===== src/rtl/uart_rx_buffered.sv =====
// uart_rx_buffered: 8N1 UART receiver with 3-sample majority vote,
// start-glitch rejection, framing-error pulse and a FWFT byte FIFO.
module uart_rx_buffered #(
    parameter int WAIT  = 234,
    parameter int DEPTH = 16
) (
    input  logic                     clk,
    input  logic                     reset,
    input  logic                     uart_rx,
    output logic [7:0]               rx_data,
    output logic                     rx_valid,
    input  logic                     rx_ready,
    output logic                     frame_err,
    output logic                     overrun,
    output logic [$clog2(DEPTH):0]   count
);

    localparam int CW = $clog2(WAIT);
    localparam int AW = $clog2(DEPTH);

    localparam logic [CW-1:0] C_LO  = CW'(WAIT / 2 - 1);
    localparam logic [CW-1:0] C_MID = CW'(WAIT / 2);
    localparam logic [CW-1:0] C_DEC = CW'(WAIT / 2 + 1);
    localparam logic [CW-1:0] C_END = CW'(WAIT - 1);
    localparam logic [AW:0]   C_FULL = (AW + 1)'(DEPTH);

    typedef enum logic [2:0] {
        S_WAIT_HIGH,
        S_IDLE,
        S_START,
        S_DATA,
        S_STOP
    } state_t;

    state_t          r_state;
    state_t          w_state_nxt;
    logic [CW-1:0]   r_cnt;
    logic [2:0]      r_bit;
    logic            r_s0;
    logic            r_s1;
    logic [7:0]      r_shift;
    logic            r_ferr;
    logic            r_ovr;
    logic [AW:0]     r_wr_ptr;
    logic [AW:0]     r_rd_ptr;
    logic [7:0]      r_mem [DEPTH];

    logic            w_maj;
    logic            w_decide;
    logic            w_bit_end;
    logic            w_cnt_clr;
    logic            w_shift;
    logic            w_good;
    logic            w_bad;
    logic            w_pop;
    logic            w_full;
    logic            w_push;
    logic [AW:0]     w_count;

    assign w_maj     = (r_s0 & r_s1) | (r_s0 & uart_rx) | (r_s1 & uart_rx);
    assign w_decide  = (r_cnt == C_DEC);
    assign w_bit_end = (r_cnt == C_END);

    // State register
    always_ff @(posedge clk) begin
        if (reset) begin
            r_state <= S_WAIT_HIGH;
        end else begin
            r_state <= w_state_nxt;
        end
    end

    // Next-state logic and per-cycle frame events
    always_comb begin
        w_state_nxt = r_state;
        w_cnt_clr   = 1'b0;
        w_shift     = 1'b0;
        w_good      = 1'b0;
        w_bad       = 1'b0;
        unique case (r_state)
            S_WAIT_HIGH: begin
                if (uart_rx) begin
                    w_state_nxt = S_IDLE;
                end
            end
            S_IDLE: begin
                if (!uart_rx) begin
                    w_state_nxt = S_START;
                    w_cnt_clr   = 1'b1;
                end
            end
            S_START: begin
                if (w_decide && w_maj) begin
                    w_state_nxt = S_IDLE;
                end else if (w_bit_end) begin
                    w_state_nxt = S_DATA;
                end
            end
            S_DATA: begin
                w_shift = w_decide;
                if (w_bit_end && (r_bit == 3'd7)) begin
                    w_state_nxt = S_STOP;
                end
            end
            S_STOP: begin
                if (w_decide) begin
                    if (w_maj) begin
                        w_good      = 1'b1;
                        w_state_nxt = S_IDLE;
                    end else begin
                        w_bad       = 1'b1;
                        w_state_nxt = S_WAIT_HIGH;
                    end
                end
            end
            default: begin
                w_state_nxt = S_WAIT_HIGH;
            end
        endcase
    end

    // Bit-time counter, data bit index, vote samples and shift register
    always_ff @(posedge clk) begin
        if (reset) begin
            r_cnt   <= '0;
            r_bit   <= '0;
            r_s0    <= 1'b1;
            r_s1    <= 1'b1;
            r_shift <= '0;
        end else begin
            if (w_cnt_clr || w_bit_end) begin
                r_cnt <= '0;
            end else begin
                r_cnt <= r_cnt + CW'(1);
            end
            if (w_cnt_clr) begin
                r_bit <= '0;
            end else if ((r_state == S_DATA) && w_bit_end) begin
                r_bit <= r_bit + 3'd1;
            end
            if (r_cnt == C_LO) begin
                r_s0 <= uart_rx;
            end
            if (r_cnt == C_MID) begin
                r_s1 <= uart_rx;
            end
            if (w_shift) begin
                r_shift <= {w_maj, r_shift[7:1]};
            end
        end
    end

    assign w_count = r_wr_ptr - r_rd_ptr;
    assign w_full  = (w_count == C_FULL);
    assign w_pop   = rx_valid & rx_ready;
    assign w_push  = w_good & (~w_full | w_pop);

    // FIFO pointers and status flags
    always_ff @(posedge clk) begin
        if (reset) begin
            r_wr_ptr <= '0;
            r_rd_ptr <= '0;
            r_ferr   <= 1'b0;
            r_ovr    <= 1'b0;
        end else begin
            if (w_push) begin
                r_wr_ptr <= r_wr_ptr + (AW + 1)'(1);
            end
            if (w_pop) begin
                r_rd_ptr <= r_rd_ptr + (AW + 1)'(1);
            end
            r_ferr <= w_bad;
            if (w_good && w_full && !w_pop) begin
                r_ovr <= 1'b1;
            end
        end
    end

    // FIFO storage; contents are don't-care until written
    always_ff @(posedge clk) begin
        if (w_push) begin
            r_mem[r_wr_ptr[AW-1:0]] <= r_shift;
        end
    end

    assign count     = w_count;
    assign rx_valid  = (w_count != '0);
    assign rx_data   = rx_valid ? r_mem[r_rd_ptr[AW-1:0]] : 8'h00;
    assign frame_err = r_ferr;
    assign overrun   = r_ovr;

endmodule


===== config.mk =====
export PLATFORM = asap7
export DESIGN_NAME = uart_rx_buffered
export DESIGN_NICKNAME = d
export VERILOG_FILES = /design/src/rtl/uart_rx_buffered.sv
export SDC_FILE = /design/constraint.sdc
export NUM_CORES = 1
export LEC_CHECK = 0
export BUFFER_PORTS_ARGS = -buffer_cell BUFx2_ASAP7_75t_R
export CAP_MARGIN = 20
export CORE_MARGIN = 1.2
export CORE_UTILIZATION = 45
export CORNER = TC
export CTS_BUF_LIST = BUFx4_ASAP7_75t_R BUFx8_ASAP7_75t_R
export DETAILED_ROUTE_END_ITERATION = 16
export PLACE_DENSITY_LB_ADDON = 0.08
export SLEW_MARGIN = 20
export SYNTH_ARGS = -nofsm -noshare
export SYNTH_HDL_FRONTEND = slang
export SYNTH_SLANG_ARGS = --single-unit

===== constraint.sdc =====
# times in ps, capacitances in fF
create_clock -name clk -period 1110 [get_ports clk]
set_input_delay 222 -clock clk [delete_from_list [all_inputs] [get_ports clk]]
set_output_delay 222 -clock clk [all_outputs]
set_load 0.5 [all_outputs]

==> report_table.html, run 1 <==
<table>
<tr><th>Metric</th><th>Value</th></tr>
<tr><th colspan="2">Routing</th></tr>
<tr><td>Wirelength per Cell</td><td>approximately 2.5 um</td></tr>
<tr><td>Overall routed net length</td><td>2.647 mm</td></tr>
<tr><td>Total iterations of the first detailed-routing run</td><td>4</td></tr>
<tr><td>Per-cell via count in the routed design</td><td>approximately 7.6</td></tr>
<tr><td>M4 layer wire length in the routed design</td><td>148 um</td></tr>
<tr><td>Remaining DRCs</td><td>0</td></tr>
<tr><td>Via count</td><td>between 8k and 9k</td></tr>
<tr><td>Initial drt markers</td><td>203</td></tr>
<tr><td>Detail Route M3 WL</td><td>around 1.3 mm</td></tr>
<tr><td>M2 wire length</td><td>1.162 mm</td></tr>
<tr><td>Antenna viol nets, final</td><td>0</td></tr>
<tr><th colspan="2">Worst setup path</th></tr>
<tr><td>Critical path endpoint category</td><td>primary output</td></tr>
<tr><td>WS Path Type</td><td>register to primary output</td></tr>
<tr><td>Type of element launching the critical path</td><td>register</td></tr>
<tr><td>Slowest stage delay, CP</td><td>95 ps</td></tr>
<tr><td>Crit path cell chain</td><td>AND2x2 &gt; MAJx2 &gt; MAJx2 &gt; FAx1 &gt; OR3x1 &gt; OR3x1 &gt; OA21x2 &gt; BUFx2</td></tr>
<tr><td>Signal arrival time at the worst endpoint</td><td>527 ps</td></tr>
<tr><td>Crit-path slowest cell</td><td>DFFHQNx1_ASAP7_75t_R</td></tr>
<tr><td>Reg2reg end</td><td>r_mem[13][0]</td></tr>
<tr><td>Critical-path maximum fanout</td><td>13</td></tr>
<tr><td>Data required time at the worst endpoint</td><td>888 ps</td></tr>
<tr><td>R2R setup slack</td><td>565 ps</td></tr>
<tr><td>FF-to-FF path depth</td><td>9</td></tr>
<tr><td>Worst r2r src</td><td>r_wr_ptr[0]</td></tr>
<tr><th colspan="2">Floorplanning</th></tr>
<tr><td>Boundary Pins</td><td>20</td></tr>
<tr><td>Height of the chip</td><td>19.19 um</td></tr>
<tr><td>CORE AREA</td><td>275.7 um2</td></tr>
<tr><td>Die Span X</td><td>19.19 um</td></tr>
<tr><td>Starting density of the core</td><td>0.4602</td></tr>
<tr><td>Std-Cell Rows</td><td>61</td></tr>
<tr><td>Total Die Area</td><td>368.3 um2</td></tr>
<tr><th colspan="2">Global route</th></tr>
<tr><td>Gr ovfl total</td><td>0</td></tr>
<tr><td>Overall global routing resource usage</td><td>0.08723</td></tr>
<tr><td>Number of global-route vias before repair</td><td>7331</td></tr>
<tr><td>Wire length of the first global-routing pass</td><td>4.037 mm</td></tr>
<tr><td>Pin count of the biggest net entering global routing</td><td>76</td></tr>
<tr><th colspan="2">STA</th></tr>
<tr><td>Final Cycle Share</td><td>0.6744</td></tr>
<tr><td>Final count of hold timing violations</td><td>0</td></tr>
<tr><td>Final setup vio count</td><td>0</td></tr>
<tr><td>Worst clock skew</td><td>6.212 ps</td></tr>
<tr><td>Max Freq</td><td>between 1 and 1.5 GHz</td></tr>
<tr><td>Setup repair after global routing missed its margin</td><td>no</td></tr>
<tr><td>Total Neg Setup Slack</td><td>0 ps</td></tr>
<tr><td>Least-Margin Pin Slew</td><td>232.9 ps</td></tr>
<tr><td>Fin crit period</td><td>748.6 ps</td></tr>
<tr><td>Max Transition Viols Final</td><td>0</td></tr>
<tr><td>Worst max-slew margin expressed relative to the limit</td><td>0.2721</td></tr>
<tr><th colspan="2">Pwr</th></tr>
<tr><td>Power Internal</td><td>276.0 uW</td></tr>
<tr><td>Part of the total power dissipated in the clock network</td><td>0.363</td></tr>
<tr><td>Power dissipated by switching net loads</td><td>between 100 and 150 uW</td></tr>
<tr><td>Proportion of total power due to net switching</td><td>0.2882</td></tr>
<tr><td>Combinational power share</td><td>0.151</td></tr>
<tr><td>Power density relative to cell area</td><td>2964 nW/um2</td></tr>
<tr><td>Worst IR drop on VDD</td><td>1.132 mV</td></tr>
<tr><td>Static leakage</td><td>0.1371 uW</td></tr>
<tr><td>Part of the power in registers</td><td>0.485</td></tr>
<tr><th colspan="2">Logic synthesis</th></tr>
<tr><td>Fraction of registers with async set or reset after synthesis</td><td>0</td></tr>
<tr><td>Most used DFF post-synth</td><td>DFFHQNx1_ASAP7_75t_R</td></tr>
<tr><td>Share of the synthesized area in the top cell type</td><td>0.3861</td></tr>
<tr><td>Share of the synthesized area in compound gates (AO/OA/AOI/OAI)</td><td>0.2042</td></tr>
<tr><td>Leading post-synthesis cells by cell area</td><td>DFFHQNx1_ASAP7_75t_R (39%), NAND2x1_ASAP7_75t_R (9.2%), AOI21x1_ASAP7_75t_R (7.5%)</td></tr>
<tr><td>Post-Synthesis Mean Instance Area</td><td>0.1295 um2</td></tr>
<tr><td>FF+latch count, synth</td><td>168</td></tr>
<tr><td>Combinational family with the most area after synthesis</td><td>simple AND/OR/NAND/NOR gates</td></tr>
<tr><td>Basic-gate share of the synthesized area counting and, or, nand and nor cells</td><td>0.2925</td></tr>
<tr><td>Area share of xor/xnor cells in the synthesized design</td><td>0.01781</td></tr>
<tr><td>Summed instance area of the synthesized netlist</td><td>126.9 um2</td></tr>
<tr><td>Leading area contributor after synthesis</td><td>DFFHQNx1_ASAP7_75t_R</td></tr>
<tr><td>Area share of fa/ha/maj cells after synthesis</td><td>0.006320</td></tr>
<tr><td>Count of yosys warnings during synthesis</td><td>1</td></tr>
<tr><td>Count of mapped cells out of synthesis</td><td>between 900 and 1k</td></tr>
<tr><td>Syn nets</td><td>986</td></tr>
<tr><td>Cell types with the highest counts after synthesis</td><td>DFFHQNx1_ASAP7_75t_R (168), NAND2x1_ASAP7_75t_R (133), INVx1_ASAP7_75t_R (100), AOI21x1_ASAP7_75t_R (82), OA211x2_ASAP7_75t_R (73)</td></tr>
<tr><td>Number of library cell types mapped by synthesis</td><td>31</td></tr>
<tr><td>Share of synthesized area occupied by flip-flops and latches</td><td>0.3861</td></tr>
<tr><td>Most used standard cell by instance count after synthesis</td><td>DFFHQNx1_ASAP7_75t_R</td></tr>
<tr><th colspan="2">Run status</th></tr>
<tr><td>Run status</td><td>complete, no violations</td></tr>
<tr><th colspan="2">Clock tree</th></tr>
<tr><td>Number of buffers added by the clock tree synthesis step</td><td>17</td></tr>
<tr><td>Clock input transition at the sequential cells of the worst setup and hold paths</td><td>20 ps</td></tr>
<tr><td>Root buffer selected by CTS</td><td>BUFx4_ASAP7_75t_R</td></tr>
<tr><td>Clk Latency, worst-skew pair</td><td>81 ps</td></tr>
<tr><td>Maximum root-to-sink buffer count</td><td>2</td></tr>
<tr><td>Post CTS Setup Buffer Count</td><td>0</td></tr>
<tr><td>Clock tree from TritonCTS</td><td>built</td></tr>
<tr><td>H-tree levels</td><td>4</td></tr>
<tr><td>Hold buffers post-CTS</td><td>0</td></tr>
<tr><td>CTS resizes</td><td>0</td></tr>
<tr><td>Sinks on the clock net</td><td>between 150 and 200</td></tr>
<tr><th colspan="2">Hold path</th></tr>
<tr><td>Number of cells traversed by the worst hold path</td><td>2</td></tr>
<tr><td>Worst hold start</td><td>r_mem[13][5]</td></tr>
<tr><td>Hold Crit Endpoint</td><td>r_mem[13][5]</td></tr>
<tr><td>Worst min-delay path class</td><td>register to register</td></tr>
<tr><th colspan="2">Place</th></tr>
<tr><td>GP Congestion</td><td>0.5887</td></tr>
<tr><td>Number of cells after detailed placement</td><td>1038</td></tr>
<tr><td>Number of buffers inserted by port buffering</td><td>19</td></tr>
<tr><td>Half-perimeter wire length after placement</td><td>1.829 mm</td></tr>
<tr><th colspan="2">Flow run</th></tr>
<tr><td>Maxcap violations</td><td>0</td></tr>
<tr><th colspan="2">Cells and area</th></tr>
<tr><td>Non-filler cells, final</td><td>1072</td></tr>
<tr><td>Fraction of layout instances using a drive strength above 1</td><td>0.3316</td></tr>
<tr><td>Area added between synthesis and finish</td><td>3.161%</td></tr>
<tr><td>Antenna Diode Count</td><td>0</td></tr>
<tr><td>Net count of the finished layout</td><td>943</td></tr>
</table>
## layout by cell type (no fill, tap or decap), types with 23 or more instances in the layout
cell	synthesis	routed
DFFHQNx1_ASAP7_75t_R	168	167
NAND2x1_ASAP7_75t_R	133	133
INVx1_ASAP7_75t_R	100	100
AOI21x1_ASAP7_75t_R	82	82
OA211x2_ASAP7_75t_R	73	73
OA21x2_ASAP7_75t_R	61	61
AND2x4_ASAP7_75t_R	54	54
OR3x1_ASAP7_75t_R	48	48
AND2x2_ASAP7_75t_R	43	43
AND3x1_ASAP7_75t_R	35	35
OR4x1_ASAP7_75t_R	23	23
## cell families (layout without fill, tap and decap cells)
family	count (synthesis)	in the layout
AOI/OAI and AO/OA	230	230
xor gates and xnor gates	14	14
adders and majority gates	5	5
buffers and inverters	187	157
DFF	168	168
and+or+nand+nor	376	376
## final cells by class
| cell class | instances | area, um2 |
|---|---|---|
| clock buffers | 20 | 3.353 |
| clock inverters | 12 | 2.187 |
| multi-input cells | 625 | 66.08 |
| repair buffers | 23 | 2.202 |
| flip-flops and latches | 168 | 49.02 |
| well taps | 122 | 3.558 |
| fillers | 1364 | 144.8 |
| inverters | 102 | 4.491 |
## worst max path at each step
stage | from | endpoint | depth (start not counted)
after detailed placement | r_wr_ptr[0] | rx_data[5] | 8
after global routing | r_wr_ptr[0] | rx_data[5] | 8
after CTS | r_wr_ptr[0] | rx_data[4] | 8
final | r_wr_ptr[0] | rx_data[5] | 8
after global placement | r_wr_ptr[0] | rx_data[5] | 8
after floorplan | r_wr_ptr[0] | rx_data[0] | 9
## per-layer routing
metal  GRT usage  share of wire  vias up
M2        0.2137           0.44     4658
M3        0.1777           0.49      306
M4       0.01772          0.056       27
M6             0              0        0
M5       0.01461          0.011        0
M7             0              0        -
M1             -              -     3165
## sequential cells by signal, summed over array words and instances (netlist names), 3 cells and up, named ones only
name	flops
r_mem	128
r_shift	8
r_bit	3
r_state	3
r_wr_ptr	5
r_rd_ptr	5
r_cnt	8
## worst max-delay path: cells and delay by family, from the launching register on
kind	cells	cell delay [ps]
AOI/OAI and AO/OA	1	34
adders and majority gates	3	137
buffers and inverters	1	19
DFF	1	95
and+or+nand+nor	3	154
## per-stage QoR
step / cell area, um2 / total power [uW] / utilization / setup slack [ps] / hold WS, ps
detailed placement: 124.7 / 252.2 / 0.4523 / 453.7 / 65.62
global placement: 124.7 / 251.8 / 0.4523 / 450.9 / 65.68
floorplan: 126.9 / 244.0 / - / 513.9 / 63.93
finish: 130.9 / 388.0 / 0.4747 / 361.4 / 65.60
CTS: 130.2 / 387.9 / 0.4724 / 364.2 / 65.68
global route: 130.9 / 397.9 / 0.4747 / 346.8 / 67.37
## power by group through the flow
| stage | Clock (uW) | Combinational (uW) | Sequential (uW) |
|---|---|---|---|
| final | 141 | 58.7 | 188 |
| after global routing | 148 | 61.6 | 188 |
| after CTS | 142 | 53.0 | 193 |
| after detailed placement | 0 | 52.6 | 200 |
| after global placement | 0 | 52.3 | 199 |
| after floorplan | 0 | 51.3 | 193 |
Note: power is estimated with default switching activity, not from simulation.
==> run 2: changes to the inputs <==
Clock period 1110 ps to 670 ps, I/O delays scaled along.
==> report_table.html, run 2 (synthesis results as in run 1) <==
<table>
<tr><th>Metric</th><th>Value</th></tr>
<tr><th colspan="2">Run status</th></tr>
<tr><td>Run status</td><td>complete, no violations</td></tr>
<tr><th colspan="2">STA</th></tr>
<tr><td>Worst clock skew</td><td>6.250 ps (+0.03814 ps)</td></tr>
<tr><td>Final Cycle Share</td><td>0.9258</td></tr>
<tr><td>Final worst hold slack</td><td>65.65 ps (+0.05310 ps)</td></tr>
<tr><td>Max Freq</td><td>1.612 GHz</td></tr>
<tr><td>Worst max-slew margin expressed relative to the limit</td><td>0.2778 (+0.005718)</td></tr>
<tr><td>Worst-case setup margin in the final layout</td><td>49.73 ps (-311.7 ps)</td></tr>
<tr><td>Max Transition Viols Final</td><td>0 (unchanged)</td></tr>
<tr><td>Setup repair after global routing missed its margin</td><td>no</td></tr>
<tr><td>Fin crit period</td><td>a little over 600 ps</td></tr>
<tr><td>Final setup vio count</td><td>0 (unchanged)</td></tr>
<tr><td>Final count of hold timing violations</td><td>0 (unchanged)</td></tr>
<tr><td>Total Neg Setup Slack</td><td>0 ps (unchanged)</td></tr>
<tr><td>Least-Margin Pin Slew</td><td>231.1 ps (-1.830 ps)</td></tr>
<tr><th colspan="2">Worst setup path</th></tr>
<tr><td>Reg2reg end</td><td>r_mem[13][0]</td></tr>
<tr><td>Type of element launching the critical path</td><td>register</td></tr>
<tr><td>Worst r2r src</td><td>r_wr_ptr[0]</td></tr>
<tr><td>Startpoint of the most critical setup path</td><td>r_wr_ptr[0]</td></tr>
<tr><td>FF-to-FF path depth</td><td>10 (+1)</td></tr>
<tr><td>Capturing element of the worst setup path</td><td>rx_data[1]</td></tr>
<tr><td>Critical path endpoint category</td><td>primary output</td></tr>
<tr><td>Data required time at the worst endpoint</td><td>536 ps (-352 ps)</td></tr>
<tr><td>WS Path Type</td><td>register to primary output</td></tr>
<tr><td>Critical-path maximum fanout</td><td>13 (unchanged)</td></tr>
<tr><td>Signal arrival time at the worst endpoint</td><td>486 ps (-40 ps)</td></tr>
<tr><td>R2R setup slack</td><td>141 ps (-424 ps)</td></tr>
<tr><th colspan="2">Pwr</th></tr>
<tr><td>Power Internal</td><td>446.9 uW (+62%)</td></tr>
<tr><td>Static leakage</td><td>0.1358 uW (-0.96%)</td></tr>
<tr><td>Part of the power in registers</td><td>0.500 (+0.015)</td></tr>
<tr><td>Power density relative to cell area</td><td>4828 nW/um2 (+63%)</td></tr>
<tr><td>Worst IR drop on VDD</td><td>1.253 mV (+11%)</td></tr>
<tr><td>Combinational power share</td><td>0.154 (+0.003)</td></tr>
<tr><td>Proportion of total power due to net switching</td><td>0.2853 (-0.002845)</td></tr>
<tr><td>Part of the total power dissipated in the clock network</td><td>0.346 (-0.017)</td></tr>
<tr><td>Power dissipated by switching net loads</td><td>178.5 uW (+60%)</td></tr>
<tr><th colspan="2">Global route</th></tr>
<tr><td>Number of global-route vias before repair</td><td>7314 (-0.23%)</td></tr>
<tr><td>Wire length of the first global-routing pass</td><td>3.944 mm (-2.3%)</td></tr>
<tr><td>Overall global routing resource usage</td><td>0.08491 (-0.002320)</td></tr>
<tr><td>Gr ovfl total</td><td>0 (unchanged)</td></tr>
<tr><td>Pin count of the biggest net entering global routing</td><td>61 (-20%)</td></tr>
<tr><th colspan="2">Clock tree</th></tr>
<tr><td>Clock tree from TritonCTS</td><td>built</td></tr>
<tr><td>Maximum root-to-sink buffer count</td><td>2 (unchanged)</td></tr>
<tr><td>H-tree levels</td><td>4 (unchanged)</td></tr>
<tr><td>Clock input transition at the sequential cells of the worst setup and hold paths</td><td>21 ps (about the same)</td></tr>
<tr><td>Root buffer selected by CTS</td><td>BUFx4_ASAP7_75t_R</td></tr>
<tr><td>Clk Latency, worst-skew pair</td><td>81 ps (about the same)</td></tr>
<tr><td>Sinks on the clock net</td><td>168 (unchanged)</td></tr>
<tr><td>CTS resizes</td><td>0 (unchanged)</td></tr>
<tr><td>Number of buffers added by the clock tree synthesis step</td><td>17 (unchanged)</td></tr>
<tr><th colspan="2">Flow run</th></tr>
<tr><td>Maxcap violations</td><td>0 (unchanged)</td></tr>
<tr><th colspan="2">Cells and area</th></tr>
<tr><td>Leading cell types in the layout, fill and taps excluded</td><td>DFFHQNx1_ASAP7_75t_R (167), NAND2x1_ASAP7_75t_R (133), INVx1_ASAP7_75t_R (100)</td></tr>
<tr><td>Antenna Diode Count</td><td>0 (unchanged)</td></tr>
<tr><td>Net count of the finished layout</td><td>944 (+0.11%)</td></tr>
<tr><td>Number of flip-flops under the largest register name</td><td>128 (unchanged)</td></tr>
<tr><td>Most common cell after layout, fill and taps aside</td><td>DFFHQNx1_ASAP7_75t_R</td></tr>
<tr><td>Post-route core utilization</td><td>0.4699 (-0.004812)</td></tr>
<tr><td>Area added between synthesis and finish</td><td>2.115%</td></tr>
<tr><td>Area of all placed cells without fillers</td><td>129.6 um2 (-1.0%)</td></tr>
<tr><td>Fraction of layout instances using a drive strength above 1</td><td>0.3316 (unchanged)</td></tr>
<tr><th colspan="2">Routing</th></tr>
<tr><td>Antenna viol nets, final</td><td>0 (unchanged)</td></tr>
<tr><td>Per-cell via count in the routed design</td><td>7.574 (-0.45%)</td></tr>
<tr><td>Wirelength per Cell</td><td>2.382 um (-3.5%)</td></tr>
<tr><td>Initial drt markers</td><td>203 (unchanged)</td></tr>
<tr><td>M2 wire length</td><td>1.157 mm (-0.43%)</td></tr>
<tr><td>Total iterations of the first detailed-routing run</td><td>4 (unchanged)</td></tr>
<tr><td>M4 layer wire length in the routed design</td><td>150 um (+1.4%)</td></tr>
<tr><td>Overall routed net length</td><td>2.554 mm (-3.5%)</td></tr>
<tr><td>Detail Route M3 WL</td><td>1.223 mm (-6.5%)</td></tr>
<tr><td>Remaining DRCs</td><td>0 (unchanged)</td></tr>
<tr><td>Via count</td><td>8119 (-0.45%)</td></tr>
<tr><th colspan="2">Floorplanning</th></tr>
<tr><td>Die Span X</td><td>19.19 um (unchanged)</td></tr>
<tr><td>Height of the chip</td><td>19.19 um (unchanged)</td></tr>
<tr><td>Total Die Area</td><td>368.3 um2 (unchanged)</td></tr>
<tr><td>Boundary Pins</td><td>20 (unchanged)</td></tr>
<tr><td>Starting density of the core</td><td>0.4602 (unchanged)</td></tr>
<tr><td>CORE AREA</td><td>275.7 um2 (unchanged)</td></tr>
<tr><td>Std-Cell Rows</td><td>61 (unchanged)</td></tr>
<tr><th colspan="2">Hold path</th></tr>
<tr><td>Worst min-delay path class</td><td>register to register</td></tr>
<tr><th colspan="2">Place</th></tr>
<tr><td>Number of buffers inserted by port buffering</td><td>19 (unchanged)</td></tr>
<tr><td>Placed cell areas</td><td>124.9 um2 (+0.16%)</td></tr>
<tr><td>Post-place setup slack</td><td>107.2 ps (-346.5 ps)</td></tr>
<tr><td>Half-perimeter wire length after placement</td><td>1.774 mm (-3.0%)</td></tr>
<tr><td>GP Congestion</td><td>0.5587 (-5.1%)</td></tr>
</table>
==> run 2: changes by cell type in the layout (fill, tap and decap cells not counted), moves of 2 or more <==
cell / previous run / this run
BUFx6f_ASAP7_75t_R: 0 / 2
INVx6_ASAP7_75t_R: 2 / 4
INVx5_ASAP7_75t_R: 5 / 2
CKINVDCx6p67_ASAP7_75t_R: 3 / 0
BUFx16f_ASAP7_75t_R: 2 / 0
INVx2_ASAP7_75t_R: 2 / 4
INVx3_ASAP7_75t_R: 1 / 4
==> run 2: routing by layer <==
layer | vias to the layer above | share of wire | global-route usage
M1 | 3167 | - | -
M2 | 4597 | 0.45 | 0.2161
M3 | 327 | 0.48 | 0.1660
M4 | 28 | 0.059 | 0.02006
M5 | 0 | 0.0090 | 0.01173
M6 | 0 | 0 | 0
M7 | - | 0 | 0
==> run 2: final cells by class <==
| cell class | instances | area, um2 |
|---|---|---|
| clock buffers | 18 | 3.076 |
| clock inverters | 13 | 1.400 |
| flip-flops and latches | 168 | 49.02 |
| well taps | 122 | 3.558 |
| inverters | 102 | 4.491 |
| fillers | 1393 | 146.2 |
| repair buffers | 24 | 1.939 |
| multi-input cells | 625 | 66.08 |
==> run 2: timing repair <==
| action | CTS | global route |
|---|---|---|
| setup buffers | 0 | 2 |
| hold buffers | 0 | 0 |
| setup endpoints to repair | 0 | 7 |
| endpoints found under the hold margin | 0 | 0 |
==> run 2: per-stage QoR <==
step,total power (uW),cells
floorplan,404.2,980
global placement,417.5,1039
detailed placement,418.7,1039
CTS,626.8,1070
global route,641.4,1072
finish,625.6,1072
==> run 2: worst max-delay path, cell delays in order (launching register included) <==
cell	delay (ps)
DFFHQNx1_ASAP7_75t_R	91
AND2x2_ASAP7_75t_R	41
MAJx2_ASAP7_75t_R	29
MAJx2_ASAP7_75t_R	30
FAx1_ASAP7_75t_R	43
BUFx3_ASAP7_75t_R	29
OR3x1_ASAP7_75t_R	35
OR3x1_ASAP7_75t_R	55
OA21x2_ASAP7_75t_R	31
BUFx2_ASAP7_75t_R	18
==> run 2: worst min-delay path by stage <==
stage	startpoint	cells past startpoint	endpoint
floorplan	r_mem[13][4]	2	r_mem[13][4]
global placement	r_mem[9][7]	2	r_mem[9][7]
detailed placement	r_mem[9][6]	2	r_mem[9][6]
CTS	r_mem[3][7]	2	r_mem[3][7]
global route	r_mem[11][7]	2	r_mem[11][7]
finish	r_mem[3][7]	2	r_mem[3][7]
==> run 2: power groups by stage <==
stage | combinational, uW | sequential [uW] | clock [uW]
2_1_floorplan | 84.9 | 319 | 0
3_3_place_gp | 93.2 | 324 | 0
3_5_place_dp | 94.1 | 325 | 0
4_1_cts | 94.7 | 313 | 219
5_1_grt | 101 | 313 | 227
6_report | 96.2 | 313 | 216
==> run 3: changes to the inputs <==
Clock period 670 ps to 550 ps, I/O delays scaled along.
==> report_table.html, run 3 (synthesis results as in run 1) <==
<table>
<tr><th>Metric</th><th>Value</th></tr>
<tr><th colspan="2">Run status</th></tr>
<tr><td>Run status</td><td>complete, no violations</td></tr>
<tr><th colspan="2">Worst setup path</th></tr>
<tr><td>Slowest stage delay, CP</td><td>59 ps (-33 ps)</td></tr>
<tr><td>Critical path endpoint category</td><td>primary output</td></tr>
<tr><td>Data required time at the worst endpoint</td><td>440 ps (-96 ps)</td></tr>
<tr><td>WS Path Type</td><td>register to primary output</td></tr>
<tr><td>Crit-path slowest cell</td><td>DFFHQNx1_ASAP7_75t_R</td></tr>
<tr><td>Critical-path maximum fanout</td><td>5 (-8)</td></tr>
<tr><td>Signal arrival time at the worst endpoint</td><td>427 ps (-60 ps)</td></tr>
<tr><td>Crit path cell chain</td><td>INVx2 &gt; AND2x2 &gt; MAJx2 &gt; MAJx2 &gt; FAx1 &gt; OR3x2 &gt; OR3x2 &gt; OA21x2 &gt; BUFx2</td></tr>
<tr><td>Type of element launching the critical path</td><td>register</td></tr>
<tr><th colspan="2">STA</th></tr>
<tr><td>Worst clock skew</td><td>5.960 ps (-0.2905 ps)</td></tr>
<tr><td>Final Cycle Share</td><td>0.9757</td></tr>
<tr><td>Final setup vio count</td><td>0 (unchanged)</td></tr>
<tr><td>Fin crit period</td><td>about 540 ps</td></tr>
<tr><td>Final count of hold timing violations</td><td>0 (unchanged)</td></tr>
<tr><td>Max Freq</td><td>around 1.9 GHz</td></tr>
<tr><td>Worst max-slew margin expressed relative to the limit</td><td>0.2461 (-0.03173)</td></tr>
<tr><td>Least-Margin Pin Slew</td><td>241.2 ps (+10.15 ps)</td></tr>
<tr><td>Max Transition Viols Final</td><td>0 (unchanged)</td></tr>
<tr><th colspan="2">Pwr</th></tr>
<tr><td>Worst IR drop on VDD</td><td>1.737 mV (+39%)</td></tr>
<tr><td>Static leakage</td><td>0.1382 uW (+1.8%)</td></tr>
<tr><td>Power density relative to cell area</td><td>5910 nW/um2 (+22%)</td></tr>
<tr><th colspan="2">Clock tree</th></tr>
<tr><td>Clock tree from TritonCTS</td><td>built</td></tr>
<tr><td>Root buffer selected by CTS</td><td>BUFx4_ASAP7_75t_R</td></tr>
<tr><td>Clock input transition at the sequential cells of the worst setup and hold paths</td><td>22 ps (about the same)</td></tr>
<tr><td>Clk Latency, worst-skew pair</td><td>81 ps (about the same)</td></tr>
<tr><td>Sinks on the clock net</td><td>168 (unchanged)</td></tr>
<tr><td>Maximum root-to-sink buffer count</td><td>2 (unchanged)</td></tr>
<tr><td>H-tree levels</td><td>4 (unchanged)</td></tr>
<tr><td>Number of buffers added by the clock tree synthesis step</td><td>17 (unchanged)</td></tr>
<tr><th colspan="2">Cells and area</th></tr>
<tr><td>Net count of the finished layout</td><td>957 (+1.4%)</td></tr>
<tr><td>Most common cell after layout, fill and taps aside</td><td>DFFHQNx1_ASAP7_75t_R</td></tr>
<tr><td>Flip-flop and latch area</td><td>49.02 um2 (unchanged)</td></tr>
<tr><td>Multi-input gate area</td><td>66.19 um2 (+0.18%)</td></tr>
<tr><td>Fraction of layout instances using a drive strength above 1</td><td>0.3434 (+0.01178)</td></tr>
<tr><td>Number of inserted filler cells in the final layout</td><td>1379 (-1.0%)</td></tr>
<tr><td>Number of flip-flops under the largest register name</td><td>128 (unchanged)</td></tr>
<tr><td>Non-filler cells, final</td><td>1086 (+1.3%)</td></tr>
<tr><td>Leading cell types in the layout, fill and taps excluded</td><td>DFFHQNx1_ASAP7_75t_R (167), NAND2x1_ASAP7_75t_R (133), INVx1_ASAP7_75t_R (99)</td></tr>
<tr><td>Area added between synthesis and finish</td><td>3.172%</td></tr>
<tr><td>Post-route core utilization</td><td>0.4748 (+0.004865)</td></tr>
<tr><td>Area of all placed cells without fillers</td><td>130.9 um2 (+1.0%)</td></tr>
<tr><td>Antenna Diode Count</td><td>0 (unchanged)</td></tr>
<tr><th colspan="2">Routing</th></tr>
<tr><td>Via count</td><td>8232 (+1.4%)</td></tr>
<tr><td>Overall routed net length</td><td>2.643 mm (+3.5%)</td></tr>
<tr><td>Wirelength per Cell</td><td>2.434 um (+2.2%)</td></tr>
<tr><td>Antenna viol nets, final</td><td>0 (unchanged)</td></tr>
<tr><td>Initial drt markers</td><td>205 (+0.99%)</td></tr>
<tr><td>Remaining DRCs</td><td>0 (unchanged)</td></tr>
<tr><td>Per-cell via count in the routed design</td><td>7.580 (about the same)</td></tr>
<tr><td>Total iterations of the first detailed-routing run</td><td>4 (unchanged)</td></tr>
<tr><th colspan="2">Floorplanning</th></tr>
<tr><td>Height of the chip</td><td>19.19 um (unchanged)</td></tr>
<tr><td>Std-Cell Rows</td><td>61 (unchanged)</td></tr>
<tr><td>Total Die Area</td><td>368.3 um2 (unchanged)</td></tr>
<tr><td>Starting density of the core</td><td>0.4602 (unchanged)</td></tr>
<tr><td>Boundary Pins</td><td>20 (unchanged)</td></tr>
<tr><td>CORE AREA</td><td>275.7 um2 (unchanged)</td></tr>
<tr><td>Die Span X</td><td>19.19 um (unchanged)</td></tr>
<tr><th colspan="2">Global route</th></tr>
<tr><td>Overall global routing resource usage</td><td>0.08734 (+0.002431)</td></tr>
<tr><td>Number of global-route vias before repair</td><td>7582 (+3.7%)</td></tr>
<tr><td>Pin count of the biggest net entering global routing</td><td>40 (-34%)</td></tr>
<tr><td>Wire length of the first global-routing pass</td><td>4.030 mm (+2.2%)</td></tr>
<tr><td>Gr ovfl total</td><td>0 (unchanged)</td></tr>
<tr><th colspan="2">Hold path</th></tr>
<tr><td>Worst min-delay path class</td><td>input pin to register</td></tr>
<tr><th colspan="2">Flow run</th></tr>
<tr><td>Maxcap violations</td><td>0 (unchanged)</td></tr>
<tr><th colspan="2">Place</th></tr>
<tr><td>Half-perimeter wire length after placement</td><td>1.805 mm (+1.7%)</td></tr>
<tr><td>Placed cell areas</td><td>125.8 um2 (+0.68%)</td></tr>
<tr><td>Number of buffers inserted by port buffering</td><td>19 (unchanged)</td></tr>
<tr><td>GP Congestion</td><td>0.5548 (-0.70%)</td></tr>
<tr><td>Number of cells after detailed placement</td><td>1048 (+0.87%)</td></tr>
</table>
run 3: per-layer routing:
metal	GRT usage	wire length (um)	vias to the layer above
M5	0.01173	25	0
M2	0.2157	1152	4617
M1	-	-	3196
M4	0.02037	169	26
M3	0.1767	1296	393
M7	0	0	-
M6	0	0	0
run 3: stage by stage:
step / hold slack [ps] / setup WS (ps) / TNS, ps / total power [uW]
global placement: 65.62 / 64.10 / 0 / 511.1
floorplan: 63.93 / 65.94 / 0 / 492.3
global route: 51.76 / -0.6121 / -1.005 / 794.4
detailed placement: 65.31 / 51.27 / 0 / 512.4
CTS: 55.06 / 3.673 / 0 / 771.2
finish: 55.76 / 13.37 / 0 / 773.7
run 3: what timing repair did:
item,CTS,global route
pin swaps,0,3
setup endpoints to repair,8,8
gates cloned,0,1
resized for setup,1,2
hold buffers,0,0
setup buffers,1,4
hold endpoints to repair,0,0
run 3: cell type report:
cell class	instances	share of cell area
multi-input cells	626	0.5057
flip-flops and latches	168	0.3745
inverters	102	0.03442
well taps	122	0.02718
clock buffers	20	0.02450
repair buffers	36	0.02328
clock inverters	12	0.01047
run 3: power breakdown:
part           switching, uW  internal, uW
clock                    145           123
combinational           64.7          59.5
sequential              11.7           370
total                    222           552
run 3: path summary, 6_finish.rpt:
check	start	to	slack (ps)	depth (start not counted)
setup / recovery	r_rd_ptr[0]	rx_data[3]	13	9
hold / removal	reset	r_state[2]	56	2
setup reg to reg	r_rd_ptr[0]	r_mem[14][0]	57	12
hold reg to reg	r_mem[5][7]	r_mem[5][7]	65	2
run 3: critical path: cells and delay by family, from the launching register on:
family                     cells  cell delay (ps)
and+or+nand+nor                3              121
adders and majority gates      3              107
DFF                            1               59
buffers and inverters          2               32
AOI/OAI and AO/OA              1               25
